===== config.mk =====
export PLATFORM = ihp-sg13g2
export DESIGN_NAME = hex7seg_scan
export DESIGN_NICKNAME = d
export VERILOG_FILES = /design/src/rtl/hex7seg_pkg.sv /design/src/rtl/hex7seg_dec.sv /design/src/rtl/hex7seg_scan.sv
export SDC_FILE = /design/constraint.sdc
export NUM_CORES = 1
export LEC_CHECK = 0
export ABC_AREA = 0
export BUFFER_PORTS_ARGS = -buffer_cell sg13g2_buf_2
export CAP_MARGIN = 20
export CORE_ASPECT_RATIO = 0.8
export CORE_MARGIN = 20
export CORE_UTILIZATION = 35
export CTS_CLUSTER_DIAMETER = 120
export CTS_CLUSTER_SIZE = 4
export DETAILED_ROUTE_END_ITERATION = 8
export GPL_TIMING_DRIVEN = 0
export PLACE_DENSITY = 0.58
export SLEW_MARGIN = 20
export SYNTH_ARGS = -nofsm -noshare
export SYNTH_HDL_FRONTEND = slang
export SYNTH_SLANG_ARGS = --single-unit

===== constraint.sdc =====
create_clock -name clk -period 2.13 [get_ports clk]
set_input_delay 0.213 -clock clk [delete_from_list [all_inputs] [get_ports clk]]
set_output_delay 0.213 -clock clk [all_outputs]
set_load 0.005 [all_outputs]

===== src/rtl/hex7seg_pkg.sv =====
// rtl/hex7seg_pkg.sv - segment glyph table and nibble decode helper for hex7seg_scan
package hex7seg_pkg;

  localparam logic [6:0] SEG_OFF = 7'b0000000;

  // bit6=a .. bit0=g, active-high
  localparam logic [6:0] SEG_GLYPH [16] = '{
    7'b1111110, 7'b0110000, 7'b1101101, 7'b1111001,
    7'b0110011, 7'b1011011, 7'b1011111, 7'b1110000,
    7'b1111111, 7'b1111011, 7'b1110111, 7'b0011111,
    7'b1001110, 7'b0111101, 7'b1001111, 7'b1000111
  };

  function automatic logic [6:0] seg_decode(input logic [3:0] nibble);
    return SEG_GLYPH[nibble];
  endfunction

endpackage


===== src/rtl/hex7seg_dec.sv =====
// rtl/hex7seg_dec.sv - combinational nibble to a..g segment decoder
module hex7seg_dec
  import hex7seg_pkg::*;
(
  input  logic [3:0] nibble,
  output logic [6:0] seg
);

  assign seg = seg_decode(nibble);

endmodule


===== src/rtl/hex7seg_scan.sv =====
// rtl/hex7seg_scan.sv - time-multiplexed hex display scanner with frame-latched shadow inputs
// Optional brightness PWM on the digit selects when HEX7SEG_SCAN_DIM_EN is defined.
module hex7seg_scan
  import hex7seg_pkg::*;
#(
  parameter int DIGITS = 4,
  parameter int DIV    = 100000
) (
  input  logic                  clk,
  input  logic                  clr,
  input  logic [4*DIGITS-1:0]   x,
  input  logic [DIGITS-1:0]     dp_in,
  input  logic [DIGITS-1:0]     blank,
`ifdef HEX7SEG_SCAN_DIM_EN
  input  logic [3:0]            duty,
`endif
  output logic [6:0]            a_to_g,
  output logic                  dp,
  output logic [DIGITS-1:0]     an,
  output logic                  frame_tick
);

  localparam int CW = $clog2(DIV);
  localparam int SW = (DIGITS > 1) ? $clog2(DIGITS) : 1;
  localparam logic [CW-1:0] CNT_LAST = CW'(DIV - 1);
  localparam logic [SW-1:0] SEL_LAST = SW'(DIGITS - 1);

  logic [CW-1:0]         cnt;
  logic [SW-1:0]         sel;
  logic [4*DIGITS-1:0]   shadow_x;
  logic [DIGITS-1:0]     shadow_dp;
  logic [DIGITS-1:0]     shadow_blank;
  logic                  fresh;
  logic                  slot_end;
  logic                  latch;
  logic                  gate_off;
  logic [3:0]            nib;
  logic [6:0]            seg;
  logic [DIGITS-1:0]     onehot;
  logic                  blank_sel;
  logic                  dp_sel;

  assign slot_end = (cnt == CNT_LAST);
  // fresh forces a latch on the first edge after reset so the display never shows stale data for a whole frame
  assign latch    = fresh | (slot_end && sel == SEL_LAST);

  always_comb begin
    nib       = 4'h0;
    onehot    = '0;
    blank_sel = 1'b0;
    dp_sel    = 1'b0;
    for (int i = 0; i < DIGITS; i++) begin
      if (sel == SW'(i)) begin
        nib       = shadow_x[4*i +: 4];
        onehot[i] = 1'b1;
        blank_sel = shadow_blank[i];
        dp_sel    = shadow_dp[i];
      end
    end
  end

  hex7seg_dec u_dec (
    .nibble (nib),
    .seg    (seg)
  );

`ifdef HEX7SEG_SCAN_DIM_EN
  logic [3:0] pwm;

  always_ff @(posedge clk or posedge clr) begin
    if (clr) pwm <= 4'h0;
    else     pwm <= pwm + 4'h1;
  end

  assign gate_off = (pwm > duty);
`else
  assign gate_off = 1'b0;
`endif

  always_ff @(posedge clk or posedge clr) begin
    if (clr) begin
      cnt          <= '0;
      sel          <= '0;
      fresh        <= 1'b1;
      shadow_x     <= '0;
      shadow_dp    <= '0;
      shadow_blank <= '0;
      frame_tick   <= 1'b0;
      an           <= '0;
      a_to_g       <= SEG_OFF;
      dp           <= 1'b0;
    end else begin
      cnt        <= slot_end ? '0 : cnt + 1'b1;
      fresh      <= 1'b0;
      frame_tick <= latch;
      if (slot_end) sel <= (sel == SEL_LAST) ? '0 : sel + 1'b1;
      if (latch) begin
        shadow_x     <= x;
        shadow_dp    <= dp_in;
        shadow_blank <= blank;
      end
      // dimming only gates the selects; segments stay steady through the slot
      an     <= (blank_sel || gate_off) ? '0 : onehot;
      a_to_g <= blank_sel ? SEG_OFF : seg;
      dp     <= !blank_sel && dp_sel;
    end
  end

endmodule


==> impl_results.md, run 1 <==
* Via Count at between 1500 and 2000
* GRT overflow at 0
* Fin crit period at 1.88 ns
* Tapcell count at 0
* Synth cell types at 25
* CP max FO at 8
* Cell with the most instances after synthesis: dfrbpq_1
* Setup crit start kind: flop
* Ports at 39
* Net count, final at 298
* Post-synth top area share at 0.610
* RSZ-0062 raised after global routing: false
* Proportion of layout cells with a drive suffix above 1 at 0.224
* Final instance area at 5490 um^2
* Relative slew slack at 0.870
* Required @ worst endpoint at 2.34 ns
* Arr. time, crit path at 2.09 ns
* First DRT Iteration DRCs at 71
* Register area share after synthesis at 0.610
* Max-fanout violation count at 1
* Post-DP Area at just over 5000 um^2
* Final count of hold timing violations at 0
* Worst-case clock buffer depth at 2
* Final setup margin at 0.250 ns
* Number of buffers created by CTS at 17
* ANT nets after route at 0
* Die height at 142 um
* Cell taking the most area after synthesis: dfrbpq_1
* Pre-antenna DRT Iters at 4
* HP Class: primary input to flop
* Cell Pwr Density at between 400 and 500 nW/um^2
* RD Place Congestion at 0.494
* Core area at 12500 um^2
* FF+latch count, synth at 57
* Maximum vdd drop at 0.00349 V
* CTS tree: built
* Slew of the pin with the lowest slew margin at 0.327 ns
* Antenna diodes at 0
* Root Driver: buf_4
* Synth top cells by count: dfrbpq_1, mux2_1, nor3_1, nand2_1, nor2_1
* Routed Wire Length at 7.37 mm
* Via density at 5.71
* Max-slew violations at 0
* Hold buffers post-CTS at 0
* Cell area after synthesis at 4580 um^2
* Pleak at roughly 480 nW
* Worst Hold Margin at 0.0766 ns
* Clock slew at reported path FFs at about 0.030 ns
* Fmax at 0.532 GHz
* Metal2 Use GR at 0.101
* Metal4 Wirelength at about 7 um
* Metal4 Usage GRT at 0
* Wire length per cell at 26.6 um
* Syn_area_per_cell at between 20 and 25 um^2
* Pre-CTS setup slack at ~0.24 ns
* GRT Util Overall at 0.0450
* Failing checks: fanout limit
* Critical path class: flop to flop
* Clock Latency Late Sink at 0.33 ns
* Number of global-route vias before repair at 1793
* Max-Cap Viols at 0
* Post-CTS setup buffers at 0
* Main area contributors after synthesis: dfrbpq_1, mux2_1, mux4_1
* Rows at 26
* Post-Synthesis Cells at 197
* Run status: finished with violations
* WL Metal2 at 3.57 mm
* # H-tree levels at 4
* Starting Density at 0.365
* Clock Sinks at 57
* Remaining DRCs at 0
* Full die area at around 24000 um^2
* Hpwl dp at 5.60 mm
* Global Route Metal3 Usage at 0.0813
* First-pass GRT wire length at 11.4 mm
* CTS resizes at 0
* Synth Net Count at 223
* Total of warnings raised by yosys at 1
* Die Width at 168 um
* Most used routing layer: Metal2
* Power Total at ~2.6 mW
* Setup clock skew after layout at between 0.003 and 0.004 ns
* Initial antenna violation count at 0
* Synth Flop Type: dfrbpq_1
* Pin count of the biggest net entering global routing at 17
* Worst setup EP type: flop
* Tcrit/Tclk final at 0.883
* Port buffer count at 38
* TNS Setup at 0 ns
* Routed wl Metal3 at 3.79 mm
* Final setup violation count at 0
* Layout area overhead at 19.8%
[logic make-up (layout without fill, tap and decap cells)]
family	Yosys count	in the layout	share of synthesized area
other	1	1	0.00158
buffers and inverters	18	98	0.0360
and+or+nand+nor	62	62	0.120
AOI/OAI and AO/OA	9	9	0.0222
DFF	57	57	0.610
xor gates and xnor gates	17	17	0.0539
muxes	33	33	0.157
[path summary, 6_finish.rpt]
check | from | to | slack [ns] | cells past startpoint
worst max-delay path | cnt[0]$_DFF_PP0_ | shadow_x[13]$_DFFE_PP0P_ | 0.25 | 9
worst min-delay path | x[2] | shadow_x[2]$_DFFE_PP0P_ | 0.08 | 2
worst max register to register | cnt[0]$_DFF_PP0_ | shadow_x[13]$_DFFE_PP0P_ | 0.25 | 9
worst min register to register | cnt[4]$_DFF_PP0_ | cnt[4]$_DFF_PP0_ | 0.29 | 1
max in group asynchronous | clr | an[2]$_DFF_PP0_ | 1.22 | 6
min in group asynchronous | clr | cnt[16]$_DFF_PP0_ | 0.37 | 4
[power breakdown]
part	switching, mW	internal (mW)
logic	0.0685	0.0913
registers	0.0199	1.51
clock network	0.306	0.574
total	0.394	2.17
[per-stage QoR]
step | utilization | std cells
3_3_place_gp | 0.393 | 235
2_1_floorplan | - | 197
5_1_grt | 0.437 | 277
4_1_cts | 0.437 | 277
6_report | 0.437 | 277
3_5_place_dp | 0.403 | 253
[critical path, stage by stage, from the launching register on]
cell and delay (ns):
dfrbpq_1 0.22, and4_1 0.21, and2_2 0.14, and4_1 0.16, buf_8 0.09, buf_1 0.18, a21oi_2 0.24, buf_8 0.14
buf_1 0.20, mux2_1 0.18
[flip-flops by register name, indices dropped and copies added, names as in the netlist]
register,flops
fresh,1
shadow_x,16
an,4
a_to_g,7
dp,1
frame_tick,1
sel,2
shadow_dp,4
cnt,17
shadow_blank,4
[routing by layer]
metal   up-vias  part of all wire
Metal1      883                 -
Metal2      696              0.48
Metal3        2              0.51
Metal4        0           0.00095
Metal5        -                 0
[layout make-up]
| class | instances | area, um^2 |
|---|---|---|
| Buffer | 8 | 111 |
| Clock buffer | 17 | 392 |
| Clock inverter | 7 | 38.1 |
| Fill cell | 730 | 7060 |
| Inverter | 10 | 54.4 |
| Multi-Input combinational cell | 121 | 1620 |
| Sequential cell | 57 | 2790 |
| Tie cell | 1 | 7.26 |
| Timing Repair Buffer | 56 | 475 |
[layout by cell type (no fill, tap or decap)]
| cell type | count |
|---|---|
| dfrbpq_1 | 57 |
| buf_2 | 40 |
| mux2_1 | 27 |
| buf_1 | 21 |
| buf_8 | 19 |
| inv_1 | 17 |
| nor3_1 | 12 |
| nor2_1 | 11 |
| nand2_1 | 11 |
| xnor2_1 | 9 |
| xor2_1 | 8 |
| nor2b_1 | 7 |
| mux4_1 | 6 |
| nand2b_1 | 6 |
| nand3_1 | 5 |
| a21oi_1 | 5 |
| and4_1 | 4 |
| nor4_1 | 2 |
| a221oi_1 | 2 |
| or2_1 | 2 |
| and2_2 | 1 |
| a21oi_2 | 1 |
| and2_1 | 1 |
| a21o_1 | 1 |
| buf_4 | 1 |
| tiehi | 1 |
(Power assumes the default switching activity.)
==> inputs of run 2 (changes only) <==
- RECOVER_POWER: not set -> 100
==> impl_results.md, run 2 (synthesis gave the netlist of run 1 again) <==
* Run status: finished with violations
* Failing checks: fanout limit
* Full die area at 23900 um^2 (unchanged)
* Remaining DRCs at 0 (unchanged)
* Core area at 12500 um^2 (unchanged)
* GRT Util Overall at 0.0450 (unchanged)
* Max-Cap Viols at 0 (unchanged)
* Slew of the pin with the lowest slew margin at 0.327 ns (-0.000277 ns)
* Proportion of layout cells with a drive suffix above 1 at 0.162 (-0.0614)
* R2r setup slk at 0.25 ns (about the same)
* Hold buffers post-CTS at 0 (unchanged)
* Fmax at 0.532 GHz (about the same)
* WL Metal2 at 3.55 mm (-0.39%)
* Critical path class: flop to flop
* Worst hold stages at 2 (unchanged)
* Tcrit/Tclk final at 0.882 (about the same)
* ANT nets after route at 0 (unchanged)
* Hpwl dp at 5.60 mm (unchanged)
* Setup crit start kind: flop
* HP Class: primary input to flop
* Pre-CTS setup slack at 0.241 ns (unchanged)
* Relative slew slack at 0.870 (about the same)
* Critical R2R Launch: cnt[0]$_DFF_PP0_
* Max-fanout violation count at 1 (unchanged)
* Final count of hold timing violations at 0 (unchanged)
* Routed Wire Length at 7.32 mm (-0.58%)
* Final setup margin at 0.251 ns (+0.00155 ns)
* Largest regs: cnt: 17 flops, shadow_x: 16 flops, a_to_g: 7 flops
* Port buffer count at 38 (unchanged)
* Arr. time, crit path at 2.09 ns (about the same)
* TNS Setup at 0 ns (unchanged)
* Worst-case clock buffer depth at 2 (unchanged)
* Net count, final at 298 (unchanged)
* Fin crit period at 1.88 ns (-0.00155 ns)
* Post-DP Area at 5060 um^2 (unchanged)
* Metal4 Wirelength at 0 um (-100%)
* Worst Path Buf+Inv at 4 (unchanged)
* Clock Sinks at 57 (unchanged)
* Pre-antenna DRT Iters at 4 (unchanged)
* Max reg flops at 17 (unchanged)
* Hold path endpoint: shadow_x[2]$_DFFE_PP0P_
* Pin count of the biggest net entering global routing at 17 (unchanged)
* Via Count at 1577 (-0.25%)
* Root Driver: buf_4
* Pleak at 477 nW (-0.14%)
* Placed cells at 253 (unchanged)
* Setup clock skew after layout at 0.00307 ns (+0.0000370 ns)
* Max-slew violations at 0 (unchanged)
* Commonest non-fill, non-tap cell in the layout: dfrbpq_1
* CP top delay family: buffers and inverters
* # H-tree levels at 4 (unchanged)
* First DRT Iteration DRCs at 80 (+13%)
* R2r worst-path depth at 9 (unchanged)
* Ports at 39 (unchanged)
* Number of buffers created by CTS at 17 (unchanged)
* Worst Hold Margin at 0.0769 ns (+0.000328 ns)
* Maximum vdd drop at 0.00440 V (+26%)
* Number of global-route vias before repair at 1793 (unchanged)
* Clock slew at reported path FFs at 0.03 ns (about the same)
* Routed wl Metal3 at 3.77 mm (-0.55%)
* Tapcell count at 0 (unchanged)
* Wire length per cell at 26.4 um (-0.58%)
* Rows at 26 (unchanged)
* Power Total at 2.56 mW (-0.28%)
* Cell Pwr Density at 470 nW/um^2 (+0.55%)
* Die height at 142 um (unchanged)
* Via density at 5.69 (-0.25%)
* Starting Density at 0.365 (unchanged)
* First-pass GRT wire length at 11.4 mm (unchanged)
* CTS tree: built
* Worst setup EP type: flop
* Commonest non-fill, non-tap cells in the layout: dfrbpq_1, buf_1, mux2_1
* Initial antenna violation count at 0 (unchanged)
* Final core occ at 0.434 (-0.00361)
* Most flop-heavy register: cnt
* Clock Latency Late Sink at 0.33 ns (about the same)
* Post-CTS setup buffers at 0 (unchanged)
* RD Place Congestion at 0.494 (unchanged)
* Antenna diodes at 0 (unchanged)
* CP max FO at 8 (unchanged)
* Required @ worst endpoint at 2.34 ns (about the same)
* Layout area overhead at 18.8%
* Final cell count without fillers at 277 (unchanged)
* Worst reg2reg endpoint: shadow_x[13]$_DFFE_PP0P_
* Final setup violation count at 0 (unchanged)
* RSZ-0062 raised after global routing: false
* CTS resizes at 0 (unchanged)
* Die Width at 168 um (unchanged)
* Worst path max stage delay at 0.23 ns (about the same)
* Slowest-stage cell, CP: a21oi_2
* GRT overflow at 0 (unchanged)
* Critical path cell sequence: and4_1, and2_1, and4_1, buf_8, buf_1, a21oi_2, buf_8, buf_1, mux2_1
* Final instance area at 5440 um^2 (-0.83%)
* Hold path start: x[2]
==> run 2: changes by cell type in the layout (fill, tap and decap cells not counted) <==
cell,previous run,this run
buf_1,21,37
buf_2,40,25
and2_1,1,2
and2_2,1,0
buf_8,19,18
==> run 2: metal layers <==
layer / track usage / vias up / share of wire
Metal5: 0 / - / 0
Metal4: 0 / 0 / 0
Metal3: 0.0813 / 0 / 0.51
Metal2: 0.101 / 695 / 0.49
Metal1: - / 882 / -
==> run 2: layout make-up <==
| cell class | instances | area (um^2) |
|---|---|---|
| fillers | 740 | 7110 |
| flip-flops and latches | 57 | 2790 |
| multi-input cells | 121 | 1610 |
| repair buffers | 56 | 452 |
| clock buffers | 17 | 392 |
| plain buffers | 8 | 90.7 |
| inverters | 10 | 54.4 |
| clock inverters | 7 | 38.1 |
| tie cells | 1 | 7.26 |
==> run 2: worst max-delay path by stage <==
| stage | startpoint | endpoint | slack, ns | cells past startpoint |
|---|---|---|---|---|
| floorplan | clr | a_to_g[0]$_DFF_PP0_ | 0.71 | 1 |
| global route | cnt[0]$_DFF_PP0_ | shadow_blank[0]$_DFFE_PP0P_ | 0.12 | 9 |
| global placement | clr | a_to_g[0]$_DFF_PP0_ | 0.27 | 2 |
| finish | cnt[0]$_DFF_PP0_ | shadow_x[13]$_DFFE_PP0P_ | 0.25 | 9 |
| detailed placement | cnt[0]$_DFF_PP0_ | shadow_x[13]$_DFFE_PP0P_ | 0.24 | 9 |
| CTS | cnt[0]$_DFF_PP0_ | shadow_x[13]$_DFFE_PP0P_ | 0.22 | 9 |
==> run 2: power breakdown <==
part	switching (mW)	internal, mW	total [mW]
Sequential	0.0193	1.51	1.53
Clock	0.306	0.574	0.880
Combinational	0.0683	0.0847	0.153
==> inputs of run 3 (changes only) <==
- clock period: 2.13 -> 2.2 ns (I/O delays scaled with it)
==> impl_results.md, run 3 (synthesis gave the netlist of run 1 again) <==
* Remaining DRCs at 0 (unchanged)
* Net count, final at 298 (unchanged)
* Commonest non-fill, non-tap cells in the layout: dfrbpq_1, buf_1, mux2_1
* Die height at 142 um (unchanged)
* Reg area at 2790 um^2 (unchanged)
* Worst setup EP type: flop
* Setup clock skew after layout at 0.00306 ns (-0.0000144 ns)
* Clock Sinks at 57 (unchanged)
* Fmax at 0.519 GHz (-2.5%)
* Max-fanout violation count at 1 (unchanged)
* Cell Pwr Density at 456 nW/um^2 (-3.0%)
* Via density at 5.69 (unchanged)
* Final setup violation count at 0 (unchanged)
* Clock Latency Late Sink at 0.33 ns (about the same)
* Rows at 26 (unchanged)
* Final cell count without fillers at 277 (unchanged)
* HP Class: primary input to flop
* Layout area overhead at 18.4%
* Setup crit start kind: flop
* Final count of hold timing violations at 0 (unchanged)
* Maximum vdd drop at 0.00426 V (-3.2%)
* Most flop-heavy register: cnt
* Number of buffers created by CTS at 17 (unchanged)
* Ports at 39 (unchanged)
* Failing checks: fanout limit
* Hold buffers post-CTS at 0 (unchanged)
* Clock slew at reported path FFs at 0.03 ns (about the same)
* Routed Wire Length at 7.32 mm (about the same)
* Pre-CTS setup slack at 0.311 ns (+0.0700 ns)
* Final setup margin at 0.272 ns (+0.0209 ns)
* Worst Hold Margin at 0.0846 ns (+0.00769 ns)
* Area of the multi-input gates at 1610 um^2 (unchanged)
* TNS Setup at 0 ns (unchanged)
* Max reg flops at 17 (unchanged)
* Post-CTS setup buffers at 0 (unchanged)
* Worst-case clock buffer depth at 2 (unchanged)
* GRT overflow at 0 (unchanged)
* # fillers at 741 (+0.14%)
* Slew of the pin with the lowest slew margin at 0.327 ns (-0.0000730 ns)
* First DRT Iteration DRCs at 80 (unchanged)
* Commonest non-fill, non-tap cell in the layout: dfrbpq_1
* Pre-antenna DRT Iters at 4 (unchanged)
* GRT Util Overall at 0.0450 (unchanged)
* Relative slew slack at 0.870 (about the same)
* Core area at 12500 um^2 (unchanged)
* Full die area at 23900 um^2 (unchanged)
* Port buffer count at 38 (unchanged)
* ANT nets after route at 0 (unchanged)
* Via Count at 1577 (unchanged)
* CP max FO at 8 (unchanged)
* Pin count of the biggest net entering global routing at 17 (unchanged)
* Fin crit period at 1.93 ns (+0.0491 ns)
* Pleak at 478 nW (+0.13%)
* Proportion of layout cells with a drive suffix above 1 at 0.159 (-0.00361)
* Root Driver: buf_4
* Initial antenna violation count at 0 (unchanged)
* Run status: finished with violations
* Arr. time, crit path at 2.14 ns (+0.05 ns)
* Max-Cap Viols at 0 (unchanged)
* Number of global-route vias before repair at 1793 (unchanged)
* Largest regs: cnt: 17 flops, shadow_x: 16 flops, a_to_g: 7 flops
* Power Total at 2.48 mW (-3.3%)
* Antenna diodes at 0 (unchanged)
* Placed cells at 253 (unchanged)
* RSZ-0062 raised after global routing: false
* Tcrit/Tclk final at 0.876 (-0.00576)
* Required @ worst endpoint at 2.41 ns (+0.07 ns)
* # H-tree levels at 4 (unchanged)
* Starting Density at 0.365 (unchanged)
* Max-slew violations at 0 (unchanged)
* Hpwl dp at 5.60 mm (unchanged)
* Die Width at 168 um (unchanged)
* Wire length per cell at 26.4 um (about the same)
* CTS tree: built
* RD Place Congestion at 0.494 (unchanged)
* First-pass GRT wire length at 11.4 mm (unchanged)
* Tapcell count at 0 (unchanged)
* Critical path class: flop to flop
* CTS resizes at 0 (unchanged)
-- run 3: power breakdown --
group,total (mW),switching (mW),internal [mW]
combinational,0.147,0.0659,0.0806
sequential,1.48,0.0187,1.46
clock,0.852,0.296,0.556
total,2.48,0.380,2.10
-- run 3: per-stage QoR --
step	area (um^2)	utilization
2_1_floorplan	4580	-
3_3_place_gp	4930	0.393
3_5_place_dp	5060	0.403
4_1_cts	5490	0.437
5_1_grt	5430	0.432
6_report	5430	0.432
-- run 3: path summary, 6_finish.rpt --
| check | startpoint | endpoint | depth (start not counted) | slack, ns |
|---|---|---|---|---|
| max | cnt[0]$_DFF_PP0_ | shadow_x[13]$_DFFE_PP0P_ | 9 | 0.27 |
| min | x[2] | shadow_x[2]$_DFFE_PP0P_ | 2 | 0.08 |
| max reg2reg | cnt[0]$_DFF_PP0_ | shadow_x[13]$_DFFE_PP0P_ | 9 | 0.27 |
| min reg2reg | cnt[4]$_DFF_PP0_ | cnt[4]$_DFF_PP0_ | 1 | 0.29 |
| max in group asynchronous | clr | an[2]$_DFF_PP0_ | 6 | 1.29 |
| min in group asynchronous | clr | cnt[16]$_DFF_PP0_ | 4 | 0.38 |
-- run 3: routing by layer --
metal | vias to the layer above | track usage | wire, um
Metal5 | - | 0 | 0
Metal1 | 882 | - | -
Metal4 | 0 | 0 | 7
Metal3 | 2 | 0.0813 | 3780
Metal2 | 693 | 0.101 | 3540
-- run 3: final cells by class --
cell class	count	share of cell area
Multi-Input combinational cell	121	0.298
Timing Repair Buffer	56	0.0833
Clock inverter	7	0.00702
Clock buffer	17	0.0722
Tie cell	1	0.00134
Buffer	8	0.0137
Inverter	10	0.0100
Sequential cell	57	0.515
-- run 3: worst max-delay path, cell delays in order, from the launching register on --
cell	delay, ns
dfrbpq_1	0.22
and4_1	0.21
and2_1	0.15
and4_1	0.18
buf_8	0.09
buf_1	0.18
a21oi_2	0.22
buf_1	0.17
buf_1	0.22
mux2_1	0.18
